--- src/rtl/intra_ang_pkg.sv ---
// Shared definitions for the angular intra sequencer: mode-to-angle table,
// angle-to-LUT-code map, block size encodings and the FSM state type.
package intra_ang_pkg;

    localparam logic [1:0] SIZE_4  = 2'd0;
    localparam logic [1:0] SIZE_8  = 2'd1;
    localparam logic [1:0] SIZE_16 = 2'd2;
    localparam logic [1:0] SIZE_32 = 2'd3;

    localparam logic [5:0] MODE_ANG_MIN = 6'd2;
    localparam logic [5:0] MODE_ANG_MAX = 6'd34;
    localparam logic [5:0] MODE_HOR_END = 6'd18;

    localparam int CMD_W = 8;

    typedef enum logic [1:0] {
        IDLE = 2'd0,
        RUN  = 2'd1,
        FIN  = 2'd2
    } state_t;

    typedef struct packed {
        logic [5:0] mode;
        logic [1:0] size;
    } cmd_t;

    // Entries 0/1 (planar/DC) are never used; they only keep the index equal to the mode.
    localparam logic signed [6:0] MODE_ANG [0:34] = '{
        7'sd0,   7'sd0,
        7'sd32,  7'sd26,  7'sd21,  7'sd17,  7'sd13,  7'sd9,   7'sd5,   7'sd2,  7'sd0,
        -7'sd2,  -7'sd5,  -7'sd9,  -7'sd13, -7'sd17, -7'sd21, -7'sd26, -7'sd32,
        -7'sd26, -7'sd21, -7'sd17, -7'sd13, -7'sd9,  -7'sd5,  -7'sd2,  7'sd0,
        7'sd2,   7'sd5,   7'sd9,   7'sd13,  7'sd17,  7'sd21,  7'sd26,  7'sd32
    };

    function automatic logic [4:0] ang_code(input logic signed [6:0] a);
        logic [4:0] c;
        case (a)
            -7'sd2:  c = 5'd0;
            -7'sd5:  c = 5'd1;
            -7'sd9:  c = 5'd2;
            -7'sd13: c = 5'd3;
            -7'sd17: c = 5'd4;
            -7'sd21: c = 5'd5;
            -7'sd26: c = 5'd6;
            -7'sd32: c = 5'd7;
            7'sd2:   c = 5'd9;
            7'sd5:   c = 5'd10;
            7'sd9:   c = 5'd11;
            7'sd13:  c = 5'd12;
            7'sd17:  c = 5'd13;
            7'sd21:  c = 5'd14;
            7'sd26:  c = 5'd15;
            7'sd32:  c = 5'd16;
            default: c = 5'd8;
        endcase
        return c;
    endfunction

    function automatic logic [2:0] last_colgrp(input logic [1:0] sz);
        logic [2:0] l;
        case (sz)
            SIZE_4:  l = 3'd0;
            SIZE_8:  l = 3'd1;
            SIZE_16: l = 3'd3;
            default: l = 3'd7;
        endcase
        return l;
    endfunction

    function automatic logic [4:0] last_row(input logic [1:0] sz);
        logic [4:0] l;
        case (sz)
            SIZE_4:  l = 5'd3;
            SIZE_8:  l = 5'd7;
            SIZE_16: l = 5'd15;
            default: l = 5'd31;
        endcase
        return l;
    endfunction

endpackage

--- src/rtl/intra_ang_cmdq.sv ---
// Two-entry command FIFO placed in front of the sequencer FSM.
// Only instantiated when INTRA_ANG_SEQ_CMDQ_EN is defined.
module intra_ang_cmdq
    import intra_ang_pkg::*;
#(
    parameter int DW = CMD_W
) (
    input  logic          clk,
    input  logic          arst_n,
    input  logic          push,
    input  logic [DW-1:0] wdata,
    input  logic          pop,
    output logic [DW-1:0] rdata,
    output logic          empty,
    output logic          full
);
    logic [DW-1:0] mem [2];
    logic          wp;
    logic          rp;
    logic [1:0]    cnt;

    assign rdata = mem[rp];
    assign empty = (cnt == 2'd0);
    assign full  = (cnt == 2'd2);

    // Callers guarantee push only when !full and pop only when !empty.
    always_ff @(posedge clk or negedge arst_n) begin
        if (!arst_n) begin
            mem[0] <= '0;
            mem[1] <= '0;
            wp     <= 1'b0;
            rp     <= 1'b0;
            cnt    <= 2'd0;
        end else begin
            if (push) begin
                mem[wp] <= wdata;
                wp      <= ~wp;
            end
            if (pop) rp <= ~rp;
            case ({push, pop})
                2'b10:   cnt <= cnt + 2'd1;
                2'b01:   cnt <= cnt - 2'd1;
                default: ;
            endcase
        end
    end

endmodule

--- src/rtl/intra_ang_seq.sv ---
// Angular intra-prediction sequencer: maps mode to LUT angle code and walks the
// block row by row in 4-sample column groups. INTRA_ANG_SEQ_CMDQ_EN adds a 2-entry command queue.
module intra_ang_seq
    import intra_ang_pkg::*;
#(
    parameter int ANG_W  = 5,
    parameter int YPOS_W = 3,
    parameter int ACC_W  = 12
) (
    input  logic              clk,
    input  logic              arst_n,
    input  logic              cmd_valid,
    output logic              cmd_ready,
    input  logic [5:0]        cmd_mode,
    input  logic [1:0]        cmd_size,
    output logic              out_valid,
    input  logic              out_ready,
    output logic [ANG_W-1:0]  ang,
    output logic [YPOS_W-1:0] yPos,
    output logic [4:0]        row,
    output logic [2:0]        colgrp,
    output logic [7:0]        ref_base,
    output logic [4:0]        frac,
    output logic              is_hor,
    output logic              busy,
    output logic              done,
    output logic              err
);
    state_t                  state;
    logic [1:0]              size_q;
    logic signed [ACC_W-1:0] angle_q;
    logic signed [ACC_W-1:0] acc;
    cmd_t                    src;
    logic                    src_valid;
    logic                    load_en;
    logic                    src_ok;
    logic signed [6:0]       src_ang;

`ifdef INTRA_ANG_SEQ_CMDQ_EN
    logic             q_empty;
    logic             q_full;
    logic [CMD_W-1:0] q_rdata;

    intra_ang_cmdq #(.DW(CMD_W)) u_cmdq (
        .clk    (clk),
        .arst_n (arst_n),
        .push   (cmd_valid && !q_full),
        .wdata  ({cmd_mode, cmd_size}),
        .pop    (load_en),
        .rdata  (q_rdata),
        .empty  (q_empty),
        .full   (q_full)
    );

    assign cmd_ready = !q_full;
    assign src       = cmd_t'(q_rdata);
    assign src_valid = !q_empty;
    // FIN may pick up the next queued command directly, so the FIN cycle is the only gap.
    assign load_en   = src_valid && (state == IDLE || state == FIN);
`else
    logic rdy_q;

    assign cmd_ready = rdy_q;
    assign src       = {cmd_mode, cmd_size};
    assign src_valid = cmd_valid;
    assign load_en   = src_valid && rdy_q;
`endif

    always_comb begin
        src_ok  = (src.mode >= MODE_ANG_MIN) && (src.mode <= MODE_ANG_MAX);
        src_ang = 7'sd0;
        if (src_ok) src_ang = MODE_ANG[src.mode];
    end

    assign yPos     = row[YPOS_W-1:0];
    assign frac     = acc[4:0];
    assign ref_base = 8'(acc >>> 5);

    always_ff @(posedge clk or negedge arst_n) begin
        if (!arst_n) begin
            state     <= IDLE;
            size_q    <= '0;
            angle_q   <= '0;
            acc       <= '0;
            ang       <= '0;
            row       <= '0;
            colgrp    <= '0;
            is_hor    <= 1'b0;
            out_valid <= 1'b0;
            busy      <= 1'b0;
            done      <= 1'b0;
            err       <= 1'b0;
`ifndef INTRA_ANG_SEQ_CMDQ_EN
            rdy_q     <= 1'b1;
`endif
        end else begin
            done <= 1'b0;
            err  <= 1'b0;
            if (load_en) begin
                busy   <= 1'b1;
                size_q <= src.size;
`ifndef INTRA_ANG_SEQ_CMDQ_EN
                rdy_q  <= 1'b0;
`endif
                if (src_ok) begin
                    state     <= RUN;
                    out_valid <= 1'b1;
                    angle_q   <= {{(ACC_W-7){src_ang[6]}}, src_ang};
                    acc       <= {{(ACC_W-7){src_ang[6]}}, src_ang};
                    ang       <= ANG_W'(ang_code(src_ang));
                    row       <= '0;
                    colgrp    <= '0;
                    is_hor    <= (src.mode < MODE_HOR_END);
                end else begin
                    state     <= FIN;
                    out_valid <= 1'b0;
                    done      <= 1'b1;
                    err       <= 1'b1;
                end
            end else begin
                case (state)
                    RUN: begin
                        if (out_ready) begin
                            if (colgrp == last_colgrp(size_q)) begin
                                colgrp <= '0;
                                if (row == last_row(size_q)) begin
                                    state     <= FIN;
                                    out_valid <= 1'b0;
                                    done      <= 1'b1;
                                end else begin
                                    // acc tracks (row+1)*angle; bounded by 32*32 so ACC_W never wraps.
                                    row <= row + 5'd1;
                                    acc <= acc + angle_q;
                                end
                            end else begin
                                colgrp <= colgrp + 3'd1;
                            end
                        end
                    end
                    FIN: begin
                        state <= IDLE;
                        busy  <= 1'b0;
`ifndef INTRA_ANG_SEQ_CMDQ_EN
                        rdy_q <= 1'b1;
`endif
                    end
                    default: ;
                endcase
            end
        end
    end

endmodule
--- config.mk ---
export PLATFORM = asap7
export DESIGN_NAME = intra_ang_seq
export DESIGN_NICKNAME = d
export VERILOG_FILES = /design/src/rtl/intra_ang_pkg.sv /design/src/rtl/intra_ang_cmdq.sv /design/src/rtl/intra_ang_seq.sv
export SDC_FILE = /design/constraint.sdc
export NUM_CORES = 1
export LEC_CHECK = 0
export BUFFER_PORTS_ARGS = -buffer_cell BUFx2_ASAP7_75t_R
export CAP_MARGIN = 20
export CORE_ASPECT_RATIO = 1.5
export CORE_MARGIN = 2.5
export CORE_UTILIZATION = 59
export CORNER = TC
export CTS_BUF_LIST = BUFx4_ASAP7_75t_R BUFx8_ASAP7_75t_R
export CTS_CLUSTER_SIZE = 40
export DETAILED_ROUTE_END_ITERATION = 8
export PLACE_DENSITY = 0.89
export RECOVER_POWER = 25
export SETUP_SLACK_MARGIN = 2.0
export SKIP_LAST_GASP = 1
export SYNTH_ARGS = -nofsm -noshare
export SYNTH_HDL_FRONTEND = slang
export SYNTH_SLANG_ARGS = --single-unit
--- constraint.sdc ---
# times in ps, capacitances in fF
create_clock -name clk -period 380 [get_ports clk]
set_input_delay 0 -clock clk [delete_from_list [all_inputs] [get_ports clk]]
set_output_delay 0 -clock clk [all_outputs]
set_load 10 [all_outputs]
==> impl_metrics.ini, run 1 <==
[routing]
avgRoutedWirePerCell_um = 1.90
drtIter0Drc = 162
ant_nets = 0
drt-total-wl_mm = 1.02
first_pass_iters = 4
drcViolationCount = 0
vias = 3728
vias_per_cell = 6.93

[synth]
yosysMostFrequentCell = AO21x1
synth_area_um2 = 47.3
netlist_top_cells_area = DFFASRHQNx1, AO21x1, OAI21x1, INVx1, NAND2x1
synthFlopType = DFFASRHQNx1
synth_warnings = 1
avgSynthCellArea_um2 = 0.128
synth.top_cells.by_count = AO21x1, INVx1, DFFASRHQNx1, NAND2x1
synth_comb_area_leader = compound AO/OA/AOI/OAI gates
synth_top_area_share_pct = 33.7
synth_xor_xnor_area_share_pct = 4.81
synth-simple-area-share_pct = 21.3
yosys.area_share.adder_pct = 1.70
seq_area_frac_synth_pct = 33.7
syn_inst = 369
async_flop_share_pct = 100
synth_cell_types = 43
synth_top_area_cell = DFFASRHQNx1
synth_seq_cells = 42
synth_compound_area_share_pct = 28.9

[sta]
slew_viol_final = 0
setup_violations = 0
timing.final.hold_violations = 0
tightest_slew_ps = 186
finClkSkew_ps = 4.73
slew_headroom_pct = 41.9
max_freq_ghz = 2.92
fin_setup_tns_ps = 0
rsz0062_at_grt = no
period_minus_slack_ps = 342
post-route-period-util_pct = 90.0
layout_setup_ws_ps = 37.9

[clock_network]
cts_buffers = 5
ctsResizeCount = 0
clkTransAtPathRegs_ps = 28
root_buffer = BUFx4
cts_setup_buffers = 0
clkLatencyLatePin_ps = 59
cts_tree = done
clkSinkCount = 42
ctsHtreeMaxLevel = 2
cts_buffer_depth = 2

[status]
outcome = finished, final reports clean

[die]
placementRows = 39
fp.dieW_um = 12.3
initial_core_util_pct = 62.0
io_pins = 47
die-area_um2 = 196
die_h_um = 16.0
core_area_um2 = 76.2

[job]
maxCapViolations = 0

[global_route]
grt_pass1_vias = 3419
track_usage_pct = 6.30
overflow = 0
grt_pass1_wl_mm = 1.66
grt_start_max_net_pins = 42

[critical_path]
critical_path_arrival_ps = 380
critPathBufInv = 0
cp_cell_sequence = OA211x2 > OR5x1 > AO32x2 > OR3x1 > AND2x2 > AO21x1 > AOI22x1
worstPathRequired_ps = 418
slowest_delay_ps = 83
end_kind = flop
crit_type = flop to flop
critPathLaunchType = flop
crit_fanout = 7
crit_family = compound AO/OA/AOI/OAI gates
cp_slowest_cell = DFFASRHQNx1

[placed_design]
gp_congestion = 0.584
post-dp-hpwl_um = 777
numPortBuffers = 46
place_worst_setup_slack_ps = 44.0

[final_layout]
multi_input_area_um2 = 26.8
num_antenna_cells = 0
nets = 473
area_growth_pct = 16.3
final-seq-area_um2 = 15.9
drive_gt1_share_pct = 32.6
fill_cells = 409

[hold_path]
hp-class = primary input to flop

[power]
peakVddDrop_v = 0.00141
power.density_nw_per_um2 = 4130
p_leak_nw = 44.7
[report_power, final]
group / internal [mW] / switching (mW) / leakage (nW) / total [mW]
Sequential: 0.0929 / 0.00354 / 7.22 / 0.0964
Combinational: 0.0212 / 0.0334 / 36.5 / 0.0547
Clock: 0.0309 / 0.0452 / 0.895 / 0.0761
Total: 0.145 / 0.0822 / 44.7 / 0.227
[path summary, 6_finish.rpt]
| kind | from | end | slack (ps) | cells past startpoint |
|---|---|---|---|---|
| min | cmd_mode[5] | ang[1] | 3 | 4 |
| max in group asynchronous | arst_n | angle_q[5] | 283 | 6 |
| max reg2reg | acc[2] | acc[9] | 38 | 7 |
| min reg2reg | ang[1] | ang[1] | 57 | 1 |
| min in group asynchronous | arst_n | cmd_ready | 6 | 6 |
| max | acc[2] | acc[9] | 38 | 7 |
[cells in the final DEF (no fill, tap or decap), types with 3 or more instances in the layout]
cell type,Yosys,routed
AND2x2,18,18
AND3x1,18,18
AO21x1,45,45
AO221x1,4,4
AO22x1,4,4
AO32x1,8,8
AOI21x1,10,10
AOI22x1,7,7
BUFx2,18,63
BUFx3,6,6
BUFx4,0,6
DFFASRHQNx1,42,42
INVx1,44,44
INVx2,4,5
MAJx2,3,3
NAND2x1,22,22
NOR2x1,12,12
OA211x2,5,5
OA21x2,12,12
OAI21x1,17,17
OAI22x1,3,3
OR2x2,9,9
OR3x1,13,13
OR4x1,5,5
OR5x1,4,4
TIEHIx1,1,42
XNOR2x2,10,10
[area by class of cell]
| type | instances | area share [%] |
|---|---|---|
| Tie cell | 42 | 3.34 |
| Sequential cell | 42 | 29.0 |
| Clock buffer | 6 | 1.11 |
| Timing Repair Buffer | 69 | 9.31 |
| Multi-Input combinational cell | 250 | 48.8 |
| Clock inverter | 2 | 0.292 |
| Tap cell | 78 | 4.14 |
| Inverter | 49 | 4.06 |
[routing by layer]
metal	vias to the layer above	part of all wire [%]	global-route usage, %	routed length [um]
M1	1411	-	-	-
M2	2058	31	12.0	317
M3	227	57	14.7	588
M4	32	9.2	1.67	94
M5	0	2.2	1.71	23
M6	0	0	0	0
M7	-	0	0	0
[sequential cells by signal, summed over array words and instances, names as in the netlist]
register	flops
size_q	2
angle_q	7
ang	5
colgrp	3
acc	12
cmd_ready	1
err	1
is_hor	1
busy	1
out_valid	1
done	1
row	5
state	2
[through the flow]
step / utilization (%) / cells / hold slack (ps) / area [um^2] / power, mW
global placement: 69.5 / 513 / 24.7 / 52.9 / 0.150
global route: 72.1 / 538 / 3.43 / 55.0 / 0.235
finish: 72.1 / 538 / 2.95 / 55.0 / 0.227
detailed placement: 69.5 / 513 / 24.9 / 52.9 / 0.151
floorplan: - / 410 / -26.7 / 49.1 / 0.142
CTS: 72.1 / 538 / 3.37 / 55.0 / 0.228
[repair_timing]
| item | 4_1_cts | 5_1_grt |
|---|---|---|
| hold buffers | 17 | 0 |
| setup endpoints to repair | 0 | 0 |
| hold endpoints to repair | 51 | 0 |
[cells by family after synthesis]
family	Yosys count
buffers and inverters	76
DFF	42
xor gates and xnor gates	14
AOI/OAI and AO/OA	123
other	1
and+or+nand+nor	108
adders and majority gates	5
[worst register-to-register path, stage delays in order, from the launching register on]
cell	delay, ps
DFFASRHQNx1	83
OA211x2	47
OR5x1	52
AO32x2	46
OR3x1	32
AND2x2	23
AO21x1	23
AOI22x1	14
No activity file was read; power rests on OpenSTA's default activity.
==> run 2, diff against run 1 <==
Settings changed: CELL_PAD_IN_SITES_DETAIL_PLACEMENT set to 1, CELL_PAD_IN_SITES_GLOBAL_PLACEMENT set to 1, CORE_UTILIZATION 59 to 48, PLACE_DENSITY 0.89 to 0.91.
==> impl_metrics.ini, run 2 (synthesized netlist as in run 1, its figures left out) <==
[clock_network]
root_buffer = BUFx4
clkLatencyLatePin_ps = 58
clkTransAtPathRegs_ps = 26
ctsResizeCount = 0
cts_buffers = 5
cts_setup_buffers = 0
clkSinkCount = 42
ctsHtreeMaxLevel = 2
cts_buffer_depth = 2
cts_tree = done

[sta]
worst_hold_slack_ps = 3.35
slew_viol_final = 0
post-route-period-util_pct = 91.7
tightest_slew_ps = 185
setup_violations = 0
slew_headroom_pct = 42.3
rsz0062_at_grt = no
timing.final.hold_violations = 0
max_freq_ghz = 2.87
fin_setup_tns_ps = 0
finClkSkew_ps = 3.47
period_minus_slack_ps = 349

[final_layout]
num_antenna_cells = 0
reg_top3 = acc: 12 flops, angle_q: 7 flops
regMostFlops = acc
drive_gt1_share_pct = 32.2
nets = 470
fill_cells = 733
largest_register_ffs = 12
area_growth_pct = 16.5
post-route-util_pct = 57.6
mostFrequentLayoutCells = BUFx2, AO21x1, INVx1
mostFrequentLayoutCell = BUFx2

[global_route]
overflow = 0
track_usage_pct = 6.05
grt_start_max_net_pins = 42
grt_pass1_wl_mm = 1.77
grt_pass1_vias = 3582

[routing]
first_pass_iters = 4
m2_length_um = 347
drtIter0Drc = 80
top_layer = M5
route.m3.wl_um = 662
route.m4.wl_um = 76
vias_per_cell = 6.79
drcViolationCount = 0
ant_nets = 0
drt-total-wl_mm = 1.13
vias = 3701
avgRoutedWirePerCell_um = 2.07

[critical_path]
critical_path_arrival_ps = 390
end_kind = flop
critPathLaunchType = flop
crit_fanout = 7
crit_type = flop to flop
cp_slowest_cell = DFFASRHQNx1
slowest_delay_ps = 88
worstPathRequired_ps = 421
rrSetupSlack_ps = 31
cp_cell_sequence = OA211x2 > OR5x1 > AO32x2 > OR3x1 > AND2x2 > AO21x1 > AOI22x1

[hold_path]
hp-class = primary input to asynchronous set/reset pin

[power]
power.density_nw_per_um2 = 4220
p_leak_nw = 44.3
peakVddDrop_v = 0.00130

[die]
placementRows = 44
core_area_um2 = 95.6
io_pins = 47
initial_core_util_pct = 49.5
die_h_um = 17.2
fp.dieW_um = 13.1
die-area_um2 = 225

[placed_design]
numPortBuffers = 46
gp_congestion = 0.548
post-dp-hpwl_um = 880

[status]
outcome = finished, final reports clean

[job]
maxCapViolations = 0
## run 2: cell types whose count changed in the layout (fill, tap and decap cells not counted)
cell	delta
INVx3	+2
INVx5	-1
BUFx8	+1
BUFx4	-1
BUFx3	-1
INVx2	-1
BUFx2	-2
## run 2: final timing paths
kind | start | endpoint | cells after the start
worst min-delay path | arst_n | cmd_ready | 6
min in group clk | cmd_mode[0] | ang[0] | 3
max in group asynchronous | arst_n | acc[5] | 6
worst max register to register | acc[2] | acc[9] | 7
worst min register to register | ang[1] | ang[1] | 1
worst max-delay path | acc[2] | acc[9] | 7
## run 2: worst max-delay path, delay by kind of cell (launching register included)
| kind | cells | cell delay (ps) |
|---|---|---|
| compound gates | 4 | 134 |
| flops | 1 | 88 |
| simple gates | 3 | 107 |
## run 2: timing repair
action	CTS	global route
endpoints found under the hold margin	49	0
hold buffers	15	0
endpoints found under the setup margin	0	0
## run 2: cell type report
type | count | area, um^2 | area share, %
tap | 88 | 2.57 | 4.66
clock inverter | 2 | 0.146 | 0.265
sequential | 42 | 15.9 | 28.9
clock buffer | 6 | 0.685 | 1.24
inverter | 49 | 2.23 | 4.05
multi-input combinational | 250 | 26.8 | 48.7
tie | 42 | 1.84 | 3.34
timing repair buffer | 66 | 4.88 | 8.87
## run 2: through the flow
stage	instance area [um^2]	total power [mW]	setup slack, ps	cells
2_1_floorplan	49.1	0.142	19.7	410
3_3_place_gp	53.1	0.151	36.7	522
3_5_place_dp	53.1	0.152	34.6	522
4_1_cts	55.1	0.232	34.4	545
5_1_grt	55.1	0.238	24.5	545
6_report	55.1	0.232	31.5	545
## run 2: per-layer routing
layer | up-vias | GRT usage (%)
M7 | - | 0
M6 | 0 | 0
M5 | 0 | 2.05
M4 | 39 | 1.53
M3 | 168 | 14.6
M2 | 2091 | 10.5
M1 | 1403 | -
## run 2: power breakdown
part / total, mW / switching, mW / internal (mW)
Sequential: 0.0963 / 0.00340 / 0.0929
Clock: 0.0810 / 0.0462 / 0.0348
Combinational: 0.0551 / 0.0338 / 0.0212
Total: 0.232 / 0.0834 / 0.149
==> run 3, diff against run 2 <==
Settings changed: PLACE_DENSITY 0.91 to 0.84.
==> impl_metrics.ini, run 3 (synthesized netlist as in run 1, its figures left out) <==
[clock_network]
clkTransAtPathRegs_ps = 25
cts_buffers = 5
root_buffer = BUFx4
clkLatencyLatePin_ps = 57
ctsHtreeMaxLevel = 2
cts_tree = done
ctsResizeCount = 0
clkSinkCount = 42
cts_hold_buf = 15
cts_buffer_depth = 2
cts_setup_buffers = 0

[sta]
period_minus_slack_ps = 363
timing.final.hold_violations = 0
setup_violations = 0
post-route-period-util_pct = 95.5
fin_setup_tns_ps = 0
max_freq_ghz = 2.76
layout_setup_ws_ps = 17.2
slew_headroom_pct = 40.4
finClkSkew_ps = 3.44
tightest_slew_ps = 191
rsz0062_at_grt = no
slew_viol_final = 0

[global_route]
grt_pass1_vias = 3552
grt_pass1_wl_mm = 1.79
busiest_layer = M3
grtUsagem4_pct = 1.39
grtUsagem3_pct = 14.8
track_usage_pct = 6.03
grt_start_max_net_pins = 42
m2_usage_pct = 10.9
overflow = 0

[die]
die_h_um = 17.2
placementRows = 44
io_pins = 47
die-area_um2 = 225
fp.dieW_um = 13.1
core_area_um2 = 95.6
initial_core_util_pct = 49.5

[final_layout]
fill_cells = 752
post-route-util_pct = 57.7
mostFrequentLayoutCell = BUFx2
nets = 472
mostFrequentLayoutCells = BUFx2, AO21x1, INVx1
final_cells = 546
drive_gt1_share_pct = 32.3
num_antenna_cells = 0
reg_top3 = acc: 12 flops, angle_q: 7 flops
regMostFlops = acc
largest_register_ffs = 12
area_growth_pct = 16.7

[status]
outcome = finished, final reports clean

[placed_design]
numPortBuffers = 46
post-dp-hpwl_um = 873
place_inst = 524
gp_congestion = 0.550
place_worst_setup_slack_ps = 29.2

[routing]
vias_per_cell = 6.73
drt-total-wl_mm = 1.13
drtIter0Drc = 76
ant_nets = 0
vias = 3674
avgRoutedWirePerCell_um = 2.06
first_pass_iters = 4
drcViolationCount = 0

[critical_path]
critical_path_arrival_ps = 413
critPathMostFrequentCell = OR3x1
r2r_cells = 7
crit_fanout = 11
timing.rr.end = acc[9]
rrSetupSlack_ps = 17
worstPathRequired_ps = 430
crit_type = flop to flop
r2r_start = size_q[1]
cp_cell_sequence = OR3x1 > OAI22x1 > AOI21x1 > OR3x1 > NAND2x1 > BUFx3 > AOI22x1
slowest_delay_ps = 88
critPathLaunchType = flop
end_kind = flop
cp_slowest_cell = DFFASRHQNx1

[power]
power.density_nw_per_um2 = 4150
power_mw = 0.229
peakVddDrop_v = 0.00156
p_leak_nw = 44.5

[hold_path]
whs_path_depth = 3
hold_path_end = ang[0]
hp-class = primary input to flop
hp-start = cmd_mode[0]

[job]
maxCapViolations = 0
-- run 3: changes by cell type in the layout (fill, tap and decap cells not counted), sizes merged --
cell / before / now
INV: 51 / 50
BUF: 72 / 74
-- run 3: worst max path at each step --
stage / startpoint / to / slack (ps)
6_report: size_q[1] / acc[9] / 17
5_1_grt: size_q[1] / acc[9] / 6
4_1_cts: size_q[1] / acc[9] / 22
3_5_place_dp: size_q[1] / acc[10] / 29
3_3_place_gp: size_q[1] / acc[10] / 36
2_1_floorplan: acc[1] / acc[10] / 20
-- run 3: metal layers --
layer / routed length (um) / vias to the layer above
M5: 29 / 0
M1: - / 1407
M3: 669 / 153
M2: 352 / 2077
M4: 75 / 37
M7: 0 / -
M6: 0 / 0
-- run 3: layout make-up --
| class | count | area, um^2 | share of cell area, % |
|---|---|---|---|
| multi-input cells | 250 | 26.8 | 48.6 |
| clock inverters | 1 | 0.0729 | 0.132 |
| flip-flops and latches | 42 | 15.9 | 28.9 |
| well taps | 88 | 2.57 | 4.65 |
| inverters | 49 | 2.23 | 4.04 |
| repair buffers | 68 | 5.06 | 9.17 |
| tie cells | 42 | 1.84 | 3.33 |
| clock buffers | 6 | 0.685 | 1.24 |
-- run 3: through the flow --
step | hold WS [ps] | area [um^2]
final | 6.36 | 55.2
after global routing | 6.70 | 55.2
after CTS | 5.46 | 55.2
after detailed placement | 25.6 | 53.3
after global placement | 25.3 | 53.3
after floorplan | -26.7 | 49.1
-- run 3: worst max-delay path, delay by kind of cell (launching register included) --
family	cells	cell delay (ps)
AOI/OAI and AO/OA	3	53
buffers and inverters	1	37
DFF	1	88
and+or+nand+nor	3	173
-- run 3: where the power goes --
group / total (mW) / switching, mW / internal, mW
logic: 0.0556 / 0.0341 / 0.0214
registers: 0.0961 / 0.00322 / 0.0929
clock network: 0.0770 / 0.0432 / 0.0338
total: 0.229 / 0.0806 / 0.148
